This run uses the IHP SG13G2 PDK with a modified .lib file. The gates' delay, capacitance and power values were changed, so the results differ from those of the original IHP SG13G2. The other PDK files (.lef, .gds, wire RC) are unchanged.

==> config.mk <==
export PLATFORM = ihp-sg13g2
export DESIGN_NAME = out_byte_uart_tx
export DESIGN_NICKNAME = d
export VERILOG_FILES = /design/src/rtl/out_byte_uart_tx.sv
export SDC_FILE = /design/constraint.sdc
export NUM_CORES = 1
export LEC_CHECK = 0
export ABC_AREA = 0
export BUFFER_PORTS_ARGS = -buffer_cell sg13g2_buf_2
export CORE_ASPECT_RATIO = 0.5
export CORE_MARGIN = 17
export CORE_UTILIZATION = 50
export DETAILED_ROUTE_END_ITERATION = 6
export GPL_ROUTABILITY_DRIVEN = 0
export LIB_FILES = /design/modified/sg13g2_stdcell_typ_1p20V_25C.lib
export PLACE_DENSITY = 0.69
export SKIP_CTS_REPAIR_TIMING = 1
export SLEW_MARGIN = 20
export SYNTH_ARGS = -nofsm -noshare
export SYNTH_HDL_FRONTEND = slang
export SYNTH_SLANG_ARGS = --single-unit
==> constraint.sdc <==
create_clock -name clk -period 4.3 [get_ports clk]
set_clock_uncertainty 0.1 [all_clocks]
set_input_delay 0.645 -clock clk [delete_from_list [all_inputs] [get_ports clk]]
set_output_delay 0.645 -clock clk [all_outputs]
set_load 0.05 [all_outputs]
==> src/rtl/out_byte_uart_tx.sv <==
// Buffers the CPU's out_byte/out_byte_en debug stream in a byte FIFO and sends it as an 8N1 UART line.
// Define OUT_BYTE_UART_TX_PARITY_EN to append an even-parity bit (8E1) between bit7 and the stop bit.
module out_byte_uart_tx #(
  parameter int CLK_HZ     = 27000000,
  parameter int BAUD       = 115200,
  parameter int FIFO_DEPTH = 16
) (
  input  logic       clk,
  input  logic       resetn,
  input  logic [7:0] out_byte,
  input  logic       out_byte_en,
  output logic       uart_tx,
  output logic       busy,
  output logic       fifo_full,
  output logic       overflow
);

  localparam int DIV = (CLK_HZ + BAUD / 2) / BAUD;
  localparam int CW  = (DIV < 2) ? 1 : $clog2(DIV);
  localparam int AW  = $clog2(FIFO_DEPTH);
  localparam logic [CW-1:0] CNT_LAST = CW'(DIV - 1);

  if (DIV < 2) begin : g_div_check
    $error("out_byte_uart_tx: CLK_HZ/BAUD gives DIV < 2");
  end

  typedef enum logic [2:0] {
    IDLE   = 3'd0,
    START  = 3'd1,
    DATA   = 3'd2,
`ifdef OUT_BYTE_UART_TX_PARITY_EN
    PARITY = 3'd4,
`endif
    STOP   = 3'd3
  } state_t;

  state_t        state;
  logic [CW-1:0] cnt;
  logic [2:0]    bit_idx;
  logic [7:0]    shreg;
`ifdef OUT_BYTE_UART_TX_PARITY_EN
  logic          parity_bit;
`endif

  logic [7:0]  mem [FIFO_DEPTH];
  logic [AW:0] wr_ptr, rd_ptr, wr_ptr_nxt, rd_ptr_nxt;
  logic        empty, full, pop, push;
  logic [7:0]  head;

  // Producer side is valid-only: out_byte is taken on any edge with out_byte_en=1 and there is
  // no ready; a strobe into a full FIFO is accepted only if the FSM pops in that same cycle.
  always_comb begin
    empty      = (wr_ptr == rd_ptr);
    full       = (wr_ptr[AW] != rd_ptr[AW]) && (wr_ptr[AW-1:0] == rd_ptr[AW-1:0]);
    pop        = (state == IDLE) && !empty;
    push       = out_byte_en && (!full || pop);
    wr_ptr_nxt = wr_ptr + {{AW{1'b0}}, push};
    rd_ptr_nxt = rd_ptr + {{AW{1'b0}}, pop};
    head       = mem[rd_ptr[AW-1:0]];
  end

  always_ff @(posedge clk) begin
    if (push) mem[wr_ptr[AW-1:0]] <= out_byte;
  end

  always_ff @(posedge clk or negedge resetn) begin
    if (!resetn) begin
      wr_ptr     <= '0;
      rd_ptr     <= '0;
      fifo_full  <= 1'b0;
      overflow   <= 1'b0;
      state      <= IDLE;
      cnt        <= '0;
      bit_idx    <= '0;
      shreg      <= '0;
      uart_tx    <= 1'b1;
      busy       <= 1'b0;
`ifdef OUT_BYTE_UART_TX_PARITY_EN
      parity_bit <= 1'b0;
`endif
    end else begin
      wr_ptr    <= wr_ptr_nxt;
      rd_ptr    <= rd_ptr_nxt;
      fifo_full <= (wr_ptr_nxt[AW] != rd_ptr_nxt[AW]) &&
                   (wr_ptr_nxt[AW-1:0] == rd_ptr_nxt[AW-1:0]);
      if (out_byte_en && full && !pop) overflow <= 1'b1;

      case (state)
        IDLE: begin
          if (pop) begin
            shreg   <= head;
            uart_tx <= 1'b0;
            cnt     <= '0;
            busy    <= 1'b1;
            state   <= START;
`ifdef OUT_BYTE_UART_TX_PARITY_EN
            parity_bit <= ^head;
`endif
          end else begin
            busy <= 1'b0;
          end
        end
        START: begin
          if (cnt == CNT_LAST) begin
            cnt     <= '0;
            bit_idx <= '0;
            uart_tx <= shreg[0];
            state   <= DATA;
          end else begin
            cnt <= cnt + CW'(1);
          end
        end
        DATA: begin
          if (cnt == CNT_LAST) begin
            cnt <= '0;
            if (bit_idx == 3'd7) begin
`ifdef OUT_BYTE_UART_TX_PARITY_EN
              uart_tx <= parity_bit;
              state   <= PARITY;
`else
              uart_tx <= 1'b1;
              state   <= STOP;
`endif
            end else begin
              shreg   <= {1'b0, shreg[7:1]};
              uart_tx <= shreg[1];
              bit_idx <= bit_idx + 3'd1;
            end
          end else begin
            cnt <= cnt + CW'(1);
          end
        end
`ifdef OUT_BYTE_UART_TX_PARITY_EN
        PARITY: begin
          if (cnt == CNT_LAST) begin
            cnt     <= '0;
            uart_tx <= 1'b1;
            state   <= STOP;
          end else begin
            cnt <= cnt + CW'(1);
          end
        end
`endif
        STOP: begin
          if (cnt == CNT_LAST) begin
            cnt   <= '0;
            state <= IDLE;
            // Stay busy across the idle cycle only if another byte is already waiting.
            busy  <= !empty;
          end else begin
            cnt <= cnt + CW'(1);
          end
        end
        default: state <= IDLE;
      endcase
    end
  end

endmodule
==> ihp-sg13g2_excerpts/config.mk <==
# From ihp-sg13g2/config.mk (excerpt)
# The design's config.mk overrides what is set with ?=.
export DONT_USE_CELLS += \
sg13g2_lgcp_1 \
sg13g2_sighold \
sg13g2_slgcp_1 \
sg13g2_dfrbp_2
export IO_PLACER_V ?= Metal2
export IO_PLACER_H ?= Metal3
export CORE_MARGIN ?= 17.5
export PLACE_DENSITY ?= 0.65
export MIN_ROUTING_LAYER    ?= Metal2
export MAX_ROUTING_LAYER    ?= Metal5
==> ihp-sg13g2_excerpts/tech.lef <==
# From ihp-sg13g2/lef/sg13g2_tech.lef (excerpt)
LAYER Metal2
  TYPE ROUTING ;
  DIRECTION VERTICAL ;
  PITCH 0.48 ;
  WIDTH 0.20 ;
END Metal2
LAYER Metal3
  TYPE ROUTING ;
  DIRECTION HORIZONTAL ;
  PITCH 0.42 ;
  WIDTH 0.20 ;
END Metal3
LAYER Metal4
  TYPE ROUTING ;
  DIRECTION VERTICAL ;
  PITCH 0.48 ;
  WIDTH 0.20 ;
END Metal4
LAYER Metal5
  TYPE ROUTING ;
  DIRECTION HORIZONTAL ;
  PITCH 0.42 ;
  WIDTH 0.20 ;
END Metal5
# From ihp-sg13g2/lef/sg13g2_stdcell.lef (excerpt)
SITE CoreSite
  CLASS CORE ;
  SIZE 0.48 BY 3.78 ;
END CoreSite
==> ihp-sg13g2_excerpts/setRC.tcl <==
# From ihp-sg13g2/setRC.tcl (excerpt)
# kohm/um and pF/um, for estimates until the routed wires are extracted.
set_layer_rc -layer Metal2 -resistance 2.53519E-03 -capacitance 1.69121E-04
set_layer_rc -layer Metal3 -resistance 1.54329E-03 -capacitance 1.82832E-04
set_layer_rc -layer Metal4 -resistance 6.31424E-04 -capacitance 1.66454E-04
set_layer_rc -layer Metal5 -resistance 6.84051E-04 -capacitance 8.57431E-05
set_wire_rc -signal -resistance 2.07259E-03 -capacitance 1.73072E-04
set_wire_rc -clock -resistance 2.48603E-03 -capacitance 1.44812E-04
==> ihp-sg13g2_excerpts/modified/cells.lib <==
/* modified .lib: these are not the original PDK's values */
/* Excerpt of the modified library that the flow read. Cells: for some kinds of gate, the type with
   the most total area after synthesis (run 1). It also covers part of the worst setup path after
   layout (run 1). Some of that path's arcs have their delay table, with only the index points near
   the path's slews and loads. Of an arc's conditions, only those that set its delay on the path are
   kept. Further tables are examples, with their first few index points only. Everything else is
   left out. */
/* /design/modified/sg13g2_stdcell_typ_1p20V_25C.lib (modified) */
library (sg13g2_stdcell_typ_1p20V_25C) {
  delay_model : table_lookup;
  capacitive_load_unit (1,pf);
  leakage_power_unit : "1pW";
  time_unit : "1ns";
  voltage_unit : "1V";
  nom_voltage : 1.2;
  power_lut_template (POWER_7x7ds1) {
    variable_1 : input_transition_time;
    variable_2 : total_output_net_capacitance;
  }
  lu_table_template (TIMING_DELAY_7x7ds1) {
    variable_1 : input_net_transition;
    variable_2 : total_output_net_capacitance;
  }
  power_lut_template (passive_POWER_7x1ds1) {
    variable_1 : input_transition_time;
  }
  cell (sg13g2_a21oi_1) {
    area : 9.072;
    cell_leakage_power : 145.386;
    pin (Y) {
      direction : "output";
      function : "!((A1*A2)+B1)";
      timing () {
        related_pin : "A1";
        timing_sense : negative_unate;
        timing_type : combinational;
        cell_rise (TIMING_DELAY_7x7ds1) {
          index_1 ("0.0186, 0.0966");
          index_2 ("0.001, 0.0234");
          values ( \
            "0.0436265, 0.166194", \
            "0.0675625, 0.196381" \
          );
        }
      }
    }
    pin (A1) {
      direction : "input";
      capacitance : 0.00352629;
    }
    pin (A2) {
      direction : "input";
      capacitance : 0.0035679;
    }
    pin (B1) {
      direction : "input";
      capacitance : 0.0033676;
    }
  }
  cell (sg13g2_and2_1) {
    area : 9.072;
    pin (X) {
      direction : "output";
      function : "(A*B)";
      timing () {
        related_pin : "B";
        timing_sense : positive_unate;
        timing_type : combinational;
        cell_fall (TIMING_DELAY_7x7ds1) {
          index_1 ("0.174, 0.3294");
          index_2 ("0.0234, 0.039");
          values ( \
            "0.259, 0.309856", \
            "0.312032, 0.362883" \
          );
        }
      }
    }
    pin (A) {
      direction : "input";
      capacitance : 0.00287309;
    }
    pin (B) {
      direction : "input";
      capacitance : 0.00286582;
    }
  }
  cell (sg13g2_and3_1) {
    area : 12.7008;
    cell_leakage_power : 243.459;
    pin (X) {
      direction : "output";
      function : "(A*B*C)";
    }
    pin (A) {
      direction : "input";
      capacitance : 0.00286536;
    }
    pin (B) {
      direction : "input";
      capacitance : 0.00284128;
    }
    pin (C) {
      direction : "input";
      capacitance : 0.0028504;
    }
  }
  cell (sg13g2_buf_1) {
    area : 7.2576;
    cell_leakage_power : 164.372;
    pin (X) {
      direction : "output";
      function : "A";
      timing () {
        related_pin : "A";
        timing_sense : positive_unate;
        timing_type : combinational;
        cell_fall (TIMING_DELAY_7x7ds1) {
          index_1 ("0.0966, 0.174");
          index_2 ("0.0234, 0.039, 0.0648");
          values ( \
            "0.126501, 0.157606, 0.208727", \
            "0.145483, 0.176685, 0.227942" \
          );
        }
      }
      internal_power () {
        related_pin : "A";
        rise_power (POWER_7x7ds1) {
          index_1 ("0.0186, 0.0966");
          index_2 ("0.001, 0.0234, 0.039");
          values ( \
            "0.00537155, 0.00575695, 0.00574706", \
            "0.00511647, 0.00543236, 0.00550456" \
          );
        }
      }
    }
    pin (A) {
      direction : "input";
      capacitance : 0.00285187;
    }
  }
  cell (sg13g2_dfrbpq_1) {
    area : 48.9888;
    cell_leakage_power : 888.298;
    pin (Q) {
      direction : "output";
      function : "IQ";
      timing () {
        related_pin : "CLK";
        timing_sense : non_unate;
        timing_type : rising_edge;
        cell_rise (TIMING_DELAY_7x7ds1) {
          index_1 ("0.0186, 0.0966");
          index_2 ("0.0234, 0.039");
          values ( \
            "0.281376, 0.336387", \
            "0.329822, 0.38498" \
          );
        }
      }
    }
    pin (CLK) {
      direction : "input";
      capacitance : 0.00288047;
      internal_power () {
        rise_power (passive_POWER_7x1ds1) {
          index_1 ("0.0186, 0.0966");
          values ( \
            "0.0101631, 0.00980766" \
          );
        }
      }
    }
    pin (D) {
      direction : "input";
      capacitance : 0.0014764;
    }
    pin (RESET_B) {
      direction : "input";
      capacitance : 0.00529013;
    }
    ff (IQ,IQN) {
      clear : "RESET_B'";
      clocked_on : "CLK";
      next_state : "D";
    }
  }
  cell (sg13g2_inv_1) {
    area : 5.4432;
    cell_leakage_power : 73.0837;
    pin (Y) {
      direction : "output";
      function : "!(A)";
      timing () {
        related_pin : "A";
        timing_sense : negative_unate;
        timing_type : combinational;
        cell_rise (TIMING_DELAY_7x7ds1) {
          index_1 ("0.0186, 0.0966");
          index_2 ("0.001, 0.0234");
          values ( \
            "0.0339318, 0.14008", \
            "0.0657251, 0.210175" \
          );
        }
      }
    }
    pin (A) {
      direction : "input";
      capacitance : 0.00424383;
    }
  }
  cell (sg13g2_mux2_1) {
    area : 18.144;
    cell_leakage_power : 288.217;
    pin (X) {
      direction : "output";
      function : "(!S*A0)+(S*A1)";
      timing () {
        related_pin : "S";
        timing_sense : negative_unate;
        timing_type : combinational;
        when : "(A0 * !A1)";
        cell_fall (TIMING_DELAY_7x7ds1) {
          index_1 ("0.3294, 0.6408, 1.263");
          index_2 ("0.001, 0.0234");
          values ( \
            "0.337911, 0.437542", \
            "0.40531, 0.504977", \
            "0.498659, 0.599411" \
          );
        }
      }
      internal_power () {
        related_pin : "S";
        rise_power (POWER_7x7ds1) {
          index_1 ("0.0186, 0.0966");
          index_2 ("0.001, 0.0234, 0.039");
          values ( \
            "0.0107106, 0.0111597, 0.0111921", \
            "0.0106028, 0.0110291, 0.0110981" \
          );
        }
      }
    }
    pin (A0) {
      direction : "input";
      capacitance : 0.00325324;
    }
    pin (A1) {
      direction : "input";
      capacitance : 0.00337499;
    }
    pin (S) {
      direction : "input";
      capacitance : 0.00590886;
    }
  }
  cell (sg13g2_nand3_1) {
    area : 9.072;
    cell_leakage_power : 130.777;
    pin (Y) {
      direction : "output";
      function : "!(A*B*C)";
      timing () {
        related_pin : "A";
        timing_sense : negative_unate;
        timing_type : combinational;
        cell_rise (TIMING_DELAY_7x7ds1) {
          index_1 ("0.0186, 0.0966");
          index_2 ("0.001, 0.0234, 0.039");
          values ( \
            "0.0279243, 0.097432, 0.144562", \
            "0.0537307, 0.144281, 0.192927" \
          );
        }
      }
    }
    pin (A) {
      direction : "input";
      capacitance : 0.00334053;
    }
    pin (B) {
      direction : "input";
      capacitance : 0.00349101;
    }
    pin (C) {
      direction : "input";
      capacitance : 0.00345584;
    }
  }
  cell (sg13g2_nor2_1) {
    area : 7.2576;
    cell_leakage_power : 115.264;
    pin (Y) {
      direction : "output";
      function : "!(A+B)";
    }
    pin (A) {
      direction : "input";
      capacitance : 0.00437858;
    }
    pin (B) {
      direction : "input";
      capacitance : 0.00420345;
    }
  }
  cell (sg13g2_nor3_2) {
    area : 16.3296;
    pin (Y) {
      direction : "output";
      function : "!(A+B+C)";
      timing () {
        related_pin : "A";
        timing_sense : negative_unate;
        timing_type : combinational;
        cell_rise (TIMING_DELAY_7x7ds1) {
          index_1 ("0.0186, 0.0966, 0.174, 0.3294");
          index_2 ("0.078, 0.1296");
          values ( \
            "0.609507, 0.944875", \
            "0.650732, 0.987145", \
            "0.682962, 1.01967", \
            "0.744293, 1.08189" \
          );
        }
      }
    }
    pin (A) {
      direction : "input";
      capacitance : 0.00829395;
    }
    pin (B) {
      direction : "input";
      capacitance : 0.00828259;
    }
    pin (C) {
      direction : "input";
      capacitance : 0.00802346;
    }
  }
  cell (sg13g2_o21ai_1) {
    area : 9.072;
    cell_leakage_power : 153.234;
    pin (Y) {
      direction : "output";
      function : "!((A1+A2)*B1)";
      timing () {
        related_pin : "A1";
        timing_sense : negative_unate;
        timing_type : combinational;
        cell_rise (TIMING_DELAY_7x7ds1) {
          index_1 ("0.0186, 0.0966, 0.174");
          index_2 ("0.001, 0.0234");
          values ( \
            "0.0862255, 0.288479", \
            "0.122999, 0.330281", \
            "0.14691, 0.366057" \
          );
        }
      }
    }
    pin (A1) {
      direction : "input";
      capacitance : 0.00380985;
    }
    pin (A2) {
      direction : "input";
      capacitance : 0.00377488;
    }
    pin (B1) {
      direction : "input";
      capacitance : 0.00362688;
    }
  }
  cell (sg13g2_or2_1) {
    area : 9.072;
    cell_leakage_power : 198.768;
    pin (X) {
      direction : "output";
      function : "(A+B)";
      timing () {
        related_pin : "A";
        timing_sense : positive_unate;
        timing_type : combinational;
        cell_rise (TIMING_DELAY_7x7ds1) {
          index_1 ("0.0186, 0.0966, 0.174");
          index_2 ("0.001, 0.0234");
          values ( \
            "0.0896231, 0.194522", \
            "0.148713, 0.254445", \
            "0.18682, 0.293934" \
          );
        }
      }
    }
    pin (A) {
      direction : "input";
      capacitance : 0.00301187;
    }
    pin (B) {
      direction : "input";
      capacitance : 0.00280249;
    }
  }
  cell (sg13g2_tiehi) {
    area : 7.2576;
    cell_leakage_power : 123.681;
    pin (L_HI) {
      direction : "output";
      function : "1";
    }
  }
  cell (sg13g2_xnor2_1) {
    area : 14.5152;
    cell_leakage_power : 368.11;
    pin (Y) {
      direction : "output";
      function : "!(A^B)";
      timing () {
        related_pin : "A";
        timing_sense : non_unate;
        timing_type : combinational;
        cell_rise (TIMING_DELAY_7x7ds1) {
          index_1 ("0.0966, 0.174, 0.3294");
          index_2 ("0.039, 0.0648");
          values ( \
            "0.506562, 0.750689", \
            "0.553407, 0.797629", \
            "0.643598, 0.892626" \
          );
        }
      }
    }
    pin (A) {
      direction : "input";
      capacitance : 0.00792672;
    }
    pin (B) {
      direction : "input";
      capacitance : 0.00717452;
    }
  }
}
Results with the modified .lib:
The excerpt's cells in the synthesized netlist (run 1)
Cells by type
  dfrbpq_1: count 163, total area 7985.2 um^2
  mux2_1: count 144, total area 2612.7 um^2
  buf_1: count 53, total area 384.7 um^2
  o21ai_1: count 21, total area 190.5 um^2
  nand3_1: count 20, total area 181.4 um^2
  xnor2_1: count 11, total area 159.7 um^2
  a21oi_1: count 16, total area 145.2 um^2
  nor2_1: count 14, total area 101.6 um^2
  nor3_2: count 5, total area 81.6 um^2
  inv_1: count 8, total area 43.5 um^2
  and3_1: count 3, total area 38.1 um^2
  and2_1: count 4, total area 36.3 um^2
  or2_1: count 1, total area 9.1 um^2
  tiehi: count 1, total area 7.3 um^2
  other types (17): count 125, total area 2447.5 um^2
  all cells: count 589, total area 14424.4 um^2

Slew, load and delay along the final worst setup path (run 1)
Extracted parasitics: loads include the wires, and delays are computed at the effective capacitance, not at the whole load.
Launch
  kind: register to register
  launch clock arrival: 0.3530 ns
Arc by arc
  dfrbpq_1: timing arc CLK to Q, edges rise to rise, input wire delay 0.0000 ns, input transition 0.0228 ns, load 0.0340 pF, cell delay 0.3213 ns
  xnor2_1: timing arc A to Y, edges rise to rise, input wire delay 0.0002 ns, input transition 0.1820 ns, load 0.0494 pF, cell delay 0.6563 ns
  nor2_2: timing arc A to Y, edges rise to fall, input wire delay 0.0010 ns, input transition 0.6990 ns, load 0.0174 pF, cell delay 0.2884 ns
  and2_1: timing arc B to X, edges fall to fall, input wire delay 0.0001 ns, input transition 0.2182 ns, load 0.0365 pF, cell delay 0.3164 ns
  buf_1: timing arc A to X, edges fall to fall, input wire delay 0.0006 ns, input transition 0.1728 ns, load 0.0584 pF, cell delay 0.2140 ns
  nor3_2: timing arc A to Y, edges fall to rise, input wire delay 0.0014 ns, input transition 0.1650 ns, load 0.0839 pF, cell delay 0.7170 ns
  mux2_1: timing arc S to X, edges rise to fall, input wire delay 0.0014 ns, input transition 0.8190 ns, load 0.0048 pF, cell delay 0.4488 ns
At the end point
  arrival time: 3.3199 ns
  required time: 4.3835 ns
  path slack: 1.0635 ns

Results with the modified .lib:
==> results of run 1 <==
## cell families after synthesis
kind of cell,count (synthesis),share of synthesized area [%]
AO/OA/AOI/OAI,48,3.31
buffers and inverters,63,3.13
multiplexers,184,28.7
XOR/XNOR,19,1.91
flip-flops,163,55.4
AND/OR/NAND/NOR,111,7.56
other,1,0.0503
## cells in the mapped netlist, types with 9 or more instances
cell type	number
buf_1	53
xnor2_1	11
mux4_1	40
a21oi_1	16
mux2_1	144
dfrbpq_1	163
nor2_1	14
o21ai_1	21
nand2b_1	9
nand2_1	21
nand3_1	20
## sequential cells by signal, summed over array words and instances (netlist names)
register and flops:
mem 128, cnt 8, shreg 8, rd_ptr 5
wr_ptr 5, bit_idx 3, state 2, busy 1
fifo_full 1, overflow 1, uart_tx 1
## metal layers
metal / track usage, % / vias to the layer above / part of all wire [%]
Metal1: - / 2577 / -
Metal5: 0 / - / 0.049
Metal4: 0 / 2 / 1.6
Metal2: 17.5 / 2354 / 48
Metal3: 14.1 / 79 / 50
## report_power, final
group          internal (W)  total (W)  switching, W
combinational      0.000678    0.00108      0.000400
sequential          0.00265    0.00290      0.000252
clock               0.00105    0.00160      0.000557
total               0.00437    0.00559       0.00121
## path summary, 6_finish.rpt
path,endpoint,start,slack (ps)
max,mem[9][3],rd_ptr[4],1060
min,overflow,overflow,260
max reg2reg,mem[9][3],rd_ptr[4],1060
min reg2reg,overflow,overflow,260
max in group asynchronous,shreg[1],resetn,3020
min in group asynchronous,cnt[0],resetn,390
## area by class of cell
type | count | area share [%]
flip-flops and latches | 163 | 47.0
multi-input cells | 362 | 35.2
clock buffers | 52 | 8.97
tie cells | 128 | 5.46
repair buffers | 71 | 3.18
inverters | 8 | 0.256
## stage by stage
step | instance area [um2] | power (W)
final | 17000 | 0.00559
after global routing | 17000 | 0.00578
after CTS | 17000 | 0.00559
after detailed placement | 15500 | 0.00398
after global placement | 15500 | 0.00395
after floorplan | 15300 | 0.00372
==> results.toml, run 1 <==
[placement]
place_hpwl_um = 17700
place_ws_ps = 1160
portBuffers = 14
placed_cells = 732

[clock_tree]
clk_pin_slew_ps = 20
cts.path.max_buffers = 3
htreeDepth = 5
clkLatencyLatePin_ps = 360
numClockSinks = 163
cts_root_buffer = "buf_8"
cts_tree = "built"
numCtsBuffers = 49

[timing]
hold_viol_final = 0
slew_viol_final = 0
fmax_mhz = 309
finalSetupViolations = 0
fin_crit_sh_pct = 75.3
timing.hold.ws_ps = 263
drv_fanout = 1
worstMarginPinSlew_ps = 980
fin_tns_setup_ps = 0
fin_ws_ps = 1060
rsz0062_at_grt = "no"
min_period_ps = 3240
relSlewSlack_pct = 60.9

[worst_setup_path]
worstPathRequired_ps = 4380
cpPeakStageDelay_ps = 720
cp_max_fo = 8
cpMaxStageDelayCell = "nor3_2"
cp_top_family = "simple AND/OR/NAND/NOR gates"
crit_cells = 6
cp_cell_sequence = "xnor2_1 > nor2_2 > and2_1 > buf_1 > nor3_2 > mux2_1"
crit_path_start_kind = "register"
r2r.worst_path.cells = 6
cp.arrival_ps = 3320
path_buf_inv = 1
end_kind = "register"
critPathKind = "reg2reg"

[final_layout]
instances_no_fill = 784
layout_commonest_cell = "dfrbpq_1"
area_delta_synth_final_pct = 17.9
seq_area_mm2 = 0.00799
diodes = 0
final.fill_count = 1333
drive_above_1_share_pct = 9.69
multi_input_area_mm2 = 0.00598
finalNetCount = 794
final_core_util_pct = 60.6
layout_common_cells = "dfrbpq_1 (163), mux2_1 (144), tiehi (128)"

[floorplan]
die_h_um = 154
initial_core_util_pct = 51.4
taps = 0
die_area_mm2 = 0.0423
row_count = 31
pin_count = 15
die_w_um = 274
core_mm2 = 0.0281

[grt]
grt_overflow = 0
antenna_found_initial = 0
grt_use_total_pct = 7.82
grt_pass1_vias = 5418
grt_pass1_wl_um = 38000
grt_max_degree = 17

[synth]
syn_area_per_cell_um2 = 24.5
ys_seq_elements = 163
postSynthCellCount = 589
synth_cell_types = 31
ys_top_cells_by_area = "dfrbpq_1 (55%), mux2_1 (18%), mux4_1 (11%)"
seq_area_frac_synth_pct = 55.4
yosys.area.top_type_share_pct = 55.4
ys.flop_type = "dfrbpq_1"
synth_area_leader_cell = "dfrbpq_1"
yosysWarnings = 1
syn-cell-area_mm2 = 0.0144

[power]
p_per_area_mw_per_mm2 = 328
peakVddDrop_v = 0.00311
p_leak_nw = 1610

[route]
metal2_length_um = 11900
wl_metal4_um = 393
drt-wirelength-per-cell_um = 31.3
dr_wl_metal3_um = 12300
drt-vias-per-instance = 6.39
first_iter_violations = 238
wl_um = 24600
num_vias = 5012
drt_pass1_iterations = 4
ant_nets = 0
drcViolationCount = 0

[hold_path]
hp-class = "reg2reg"
hold_depth = 1

[run_status]
violations = "fanout limit"
status = "complete, but fails checks"

[flow_run]
cap_violations = 0
(Power assumes the default switching activity.)
==> run 2: changes to the inputs <==
Clock period 4.3 ns to 3 ns, I/O delays scaled along.
Results with the modified .lib:
==> run 2 against run 1 <==
- the run still ends with fanout limit unresolved
- design area is 0.74% higher
- final cell count is 1.5% higher
- hold slack worse by 39 ps
- via count is 0.38% lower
- utilization is 0.45 points higher
- maximum frequency is 19% higher
- sequential share of layout area is 0.34 points lower
- clock power is 44% higher
- global-route usage is 0.12 points higher
- die area stayed put
- largest cell class unchanged
==> results.toml, run 2 (same netlist as run 1, synthesis figures left out) <==
[run_status]
status = "complete, but fails checks"
violations = "fanout limit"

[timing]
fin_tns_setup_ps = 0
rsz0062_at_grt = "no"
fin_crit_sh_pct = 90.8
finalSetupViolations = 0
min_period_ps = 2720
worstMarginPinSlew_ps = 969
slew_viol_final = 0
drv_fanout = 1
hold_viol_final = 0
fmax_mhz = 367
relSlewSlack_pct = 61.4

[clock_tree]
cts_tree = "built"
cts_root_buffer = "buf_8"
clk_pin_slew_ps = 20
cts.path.max_buffers = 3
numClockSinks = 163
clkLatencyLatePin_ps = 350
numCtsBuffers = 49
htreeDepth = 5

[route]
drt-vias-per-instance = 6.27
ant_nets = 0
drcViolationCount = 0
drt-wirelength-per-cell_um = 31.3
num_vias = 4993
metal2_length_um = 11900
first_iter_violations = 214
wl_um = 24900
dr_wl_metal3_um = 12500
top_layer = "Metal5"
wl_metal4_um = 464
drt_pass1_iterations = 4

[final_layout]
layout_commonest_cell = "dfrbpq_1"
finalNetCount = 806
final_core_util_pct = 61.0
layout_common_cells = "dfrbpq_1 (163), mux2_1 (144), tiehi (128)"
drive_above_1_share_pct = 10.4
largest_reg_flops = 128
area_delta_synth_final_pct = 18.8
diodes = 0

[floorplan]
core_mm2 = 0.0281
die_area_mm2 = 0.0423
initial_core_util_pct = 51.4
die_w_um = 274
row_count = 31
die_h_um = 154
taps = 0
pin_count = 15

[grt]
grt_pass1_wl_um = 38600
grt_max_degree = 17
antenna_found_initial = 0
grt_pass1_vias = 5435
grt_overflow = 0
grt_use_total_pct = 7.93

[worst_setup_path]
crit_path_start_kind = "register"
end_kind = "register"
worstPathRequired_ps = 3080
cp.arrival_ps = 2810
cp_max_fo = 8
critPathKind = "reg2reg"

[power]
p_leak_nw = 1580
peakVddDrop_v = 0.00540
p_per_area_mw_per_mm2 = 467

[hold_path]
hp-class = "in2async"

[placement]
place_hpwl_um = 16900
portBuffers = 14

[flow_run]
cap_violations = 0
run 2: changes by cell type in the layout (fill, tap and decap cells not counted), sizes merged:
cell	delta
buf	+12
run 2: final timing paths:
kind	startpoint	to	slack, ps	cells past startpoint
setup / recovery	wr_ptr[4]	mem[5][4]	280	6
hold / removal	resetn	wr_ptr[4]	220	1
setup reg to reg	wr_ptr[4]	mem[5][4]	280	6
hold reg to reg	overflow	overflow	240	1
max in group asynchronous	resetn	shreg[4]	2020	3
min in group clk	overflow	overflow	240	1
run 2: critical path, cell delays in order, from the launching register on:
cell	delay (ps)
dfrbpq_1	320
xnor2_1	290
nor2_2	190
and2_1	260
buf_1	180
nor3_2	750
mux2_1	460
run 2: layout make-up:
class | count | area, um2
sequential | 163 | 7990
tie | 128 | 929
inverter | 8 | 43.5
multi-input combinational | 362 | 5980
fill | 1350 | 10900
clock buffer | 52 | 1530
timing repair buffer | 83 | 666
run 2: metrics by stage:
stage	cells	instance area [um2]	total power, W	hold slack [ps]	setup WS, ps
2_1_floorplan	716	15300	0.00534	242	441
3_3_place_gp	741	15500	0.00566	232	120
3_5_place_dp	741	15500	0.00570	236	109
4_1_cts	793	17100	0.00801	205	75.3
5_1_grt	796	17100	0.00830	202	21.2
6_report	796	17100	0.00800	224	276
run 2: power breakdown:
group | total (W) | switching (W) | internal (W)
Sequential | 0.00413 | 0.000330 | 0.00380
Clock | 0.00230 | 0.000800 | 0.00150
Combinational | 0.00157 | 0.000573 | 0.000995
Total | 0.00800 | 0.00170 | 0.00629
run 2: per-layer routing:
layer	GRT usage (%)	vias up
Metal5	0	-
Metal4	0.0520	2
Metal3	14.3	84
Metal2	17.7	2298
Metal1	-	2609
==> run 3: changes to the inputs <==
Settings changed: CTS_BUF_LIST from default to sg13g2_buf_4, REMOVE_ABC_BUFFERS from default to 1.
Results with the modified .lib:
==> run 3 against run 2 <==
- largest power group unchanged
- global-route usage decreased by 0.13 points
- maximum frequency decreased by 2.3%
- register-to-register slack got worse by 60 ps
- utilization decreased by 2.8 points
- critical endpoint is now mem[5][6]
- clock power decreased by 50%
- design area decreased by 4.7%
- the flow still finishes with violations (fanout limit)
- first-iteration DRC count increased by 14%
- hold slack improved by 22 ps
- via count decreased by 1.3%
- sequential power about the same
- setup slack got worse by 64 ps
==> results.toml, run 3 (same netlist as run 1, synthesis figures left out) <==
[route]
first_iter_violations = 243
wl_um = 24500
drt_pass1_iterations = 4
drcViolationCount = 0
num_vias = 4928
ant_nets = 0
drt-wirelength-per-cell_um = 30.8
drt-vias-per-instance = 6.20

[hold_path]
hp-class = "in2async"

[timing]
fin_crit_sh_pct = 92.9
rsz0062_at_grt = "no"
finalSetupViolations = 0
min_period_ps = 2790
worstMarginPinSlew_ps = 1100
relSlewSlack_pct = 56.3
fmax_mhz = 359
fin_ws_ps = 213
drv_fanout = 1
hold_viol_final = 0
fin_tns_setup_ps = 0
slew_viol_final = 0

[clock_tree]
cts_tree = "built"
cts_root_buffer = "buf_4"
cts.path.max_buffers = 3
clk_pin_slew_ps = 40
numCtsBuffers = 49
htreeDepth = 5
clkLatencyLatePin_ps = 360
numClockSinks = 163

[floorplan]
pin_count = 15
die_area_mm2 = 0.0423
core_mm2 = 0.0281
die_h_um = 154
taps = 0
die_w_um = 274
initial_core_util_pct = 51.4
row_count = 31

[grt]
grt_overflow = 0
grt_pass1_vias = 5310
antenna_found_initial = 0
grt-busiest-layer = "Metal2"
metal2_usage_pct = 18.0
grt_max_degree = 17
use_metal3_pct = 13.7
grt_util_metal4_pct = 0
grt_use_total_pct = 7.80
grt_pass1_wl_um = 38000

[final_layout]
seq_area_mm2 = 0.00799
diodes = 0
layout_common_cells = "dfrbpq_1 (163), mux2_1 (144), tiehi (128)"
finalNetCount = 805
layout_commonest_cell = "dfrbpq_1"
final.fill_count = 1379
instances_no_fill = 795
multi_input_area_mm2 = 0.00598
largest_reg_flops = 128
drive_above_1_share_pct = 10.3
area_delta_synth_final_pct = 13.2
final_area_mm2 = 0.0163

[worst_setup_path]
r2r-start = "wr_ptr[2]"
cp.arrival_ps = 2880
cpMaxStageDelayCell = "nor3_2"
r2r.worst_path.cells = 7
cpPeakStageDelay_ps = 760
critPathKind = "reg2reg"
end_kind = "register"
cp_cell_sequence = "xnor2_1 > and4_1 > buf_1 > and2_1 > buf_1 > nor3_2 > mux2_1"
worstPathRequired_ps = 3090
cpMostUsedCell = "buf_1"
crit_path_start_kind = "register"
rrSetupSlack_ps = 210
reg2reg_to = "mem[5][6]"
cp_max_fo = 8

[placement]
portBuffers = 14
place_hpwl_um = 16400
placed_cell_area_mm2 = 0.0155
place_ws_ps = 84.9
placed_cells = 738

[run_status]
violations = "fanout limit"
status = "complete, but fails checks"

[flow_run]
cap_violations = 0

[power]
p_per_area_mw_per_mm2 = 417
p_leak_nw = 1660
peakVddDrop_v = 0.00632
## run 3: cell count changes in the layout (fill, tap and decap cells not counted), sizes merged
cell / before / now
buf: 135 / 131
inv: 8 / 11
## run 3: stage by stage
stage | power (W) | hold slack (ps) | util, %
2_1_floorplan | 0.00530 | 242 | -
3_3_place_gp | 0.00564 | 230 | 55.3
3_5_place_dp | 0.00567 | 241 | 55.3
4_1_cts | 0.00681 | 236 | 57.9
5_1_grt | 0.00710 | 214 | 58.2
6_report | 0.00681 | 245 | 58.2
## run 3: area by class of cell
cell class | instances | area share [%]
flip-flops and latches | 163 | 48.9
inverters | 8 | 0.267
tie cells | 128 | 5.69
repair buffers | 82 | 4.08
clock inverters | 3 | 0.100
clock buffers | 49 | 4.36
multi-input cells | 362 | 36.6
## run 3: how the worst max path moves through the flow
stage	from	to	slack [ps]	depth (start not counted)
floorplan	rd_ptr[2]	mem[15][0]	-1550	6
global placement	wr_ptr[2]	mem[13][3]	140	7
detailed placement	wr_ptr[2]	mem[14][3]	80	7
CTS	wr_ptr[2]	mem[14][3]	60	7
global route	wr_ptr[2]	mem[5][6]	10	7
finish	wr_ptr[2]	mem[5][6]	210	7
## run 3: routing by layer
layer | vias up | routed length (um)
Metal5 | - | 0
Metal2 | 2298 | 12400
Metal3 | 31 | 11900
Metal4 | 0 | 221
Metal1 | 2599 | -
## run 3: where the power goes
| part | internal (W) | total, W | switching, W |
|---|---|---|---|
| clock | 0.000566 | 0.00115 | 0.000585 |
| combinational | 0.000986 | 0.00153 | 0.000540 |
| sequential | 0.00379 | 0.00413 | 0.000340 |
## run 3: critical path: cells and delay by family (launching register included)
| kind | cells | cell delay [ps] |
|---|---|---|
| xor gates and xnor gates | 1 | 290 |
| buffers and inverters | 2 | 280 |
| and+or+nand+nor | 3 | 1140 |
| muxes | 1 | 460 |
| DFF | 1 | 350 |
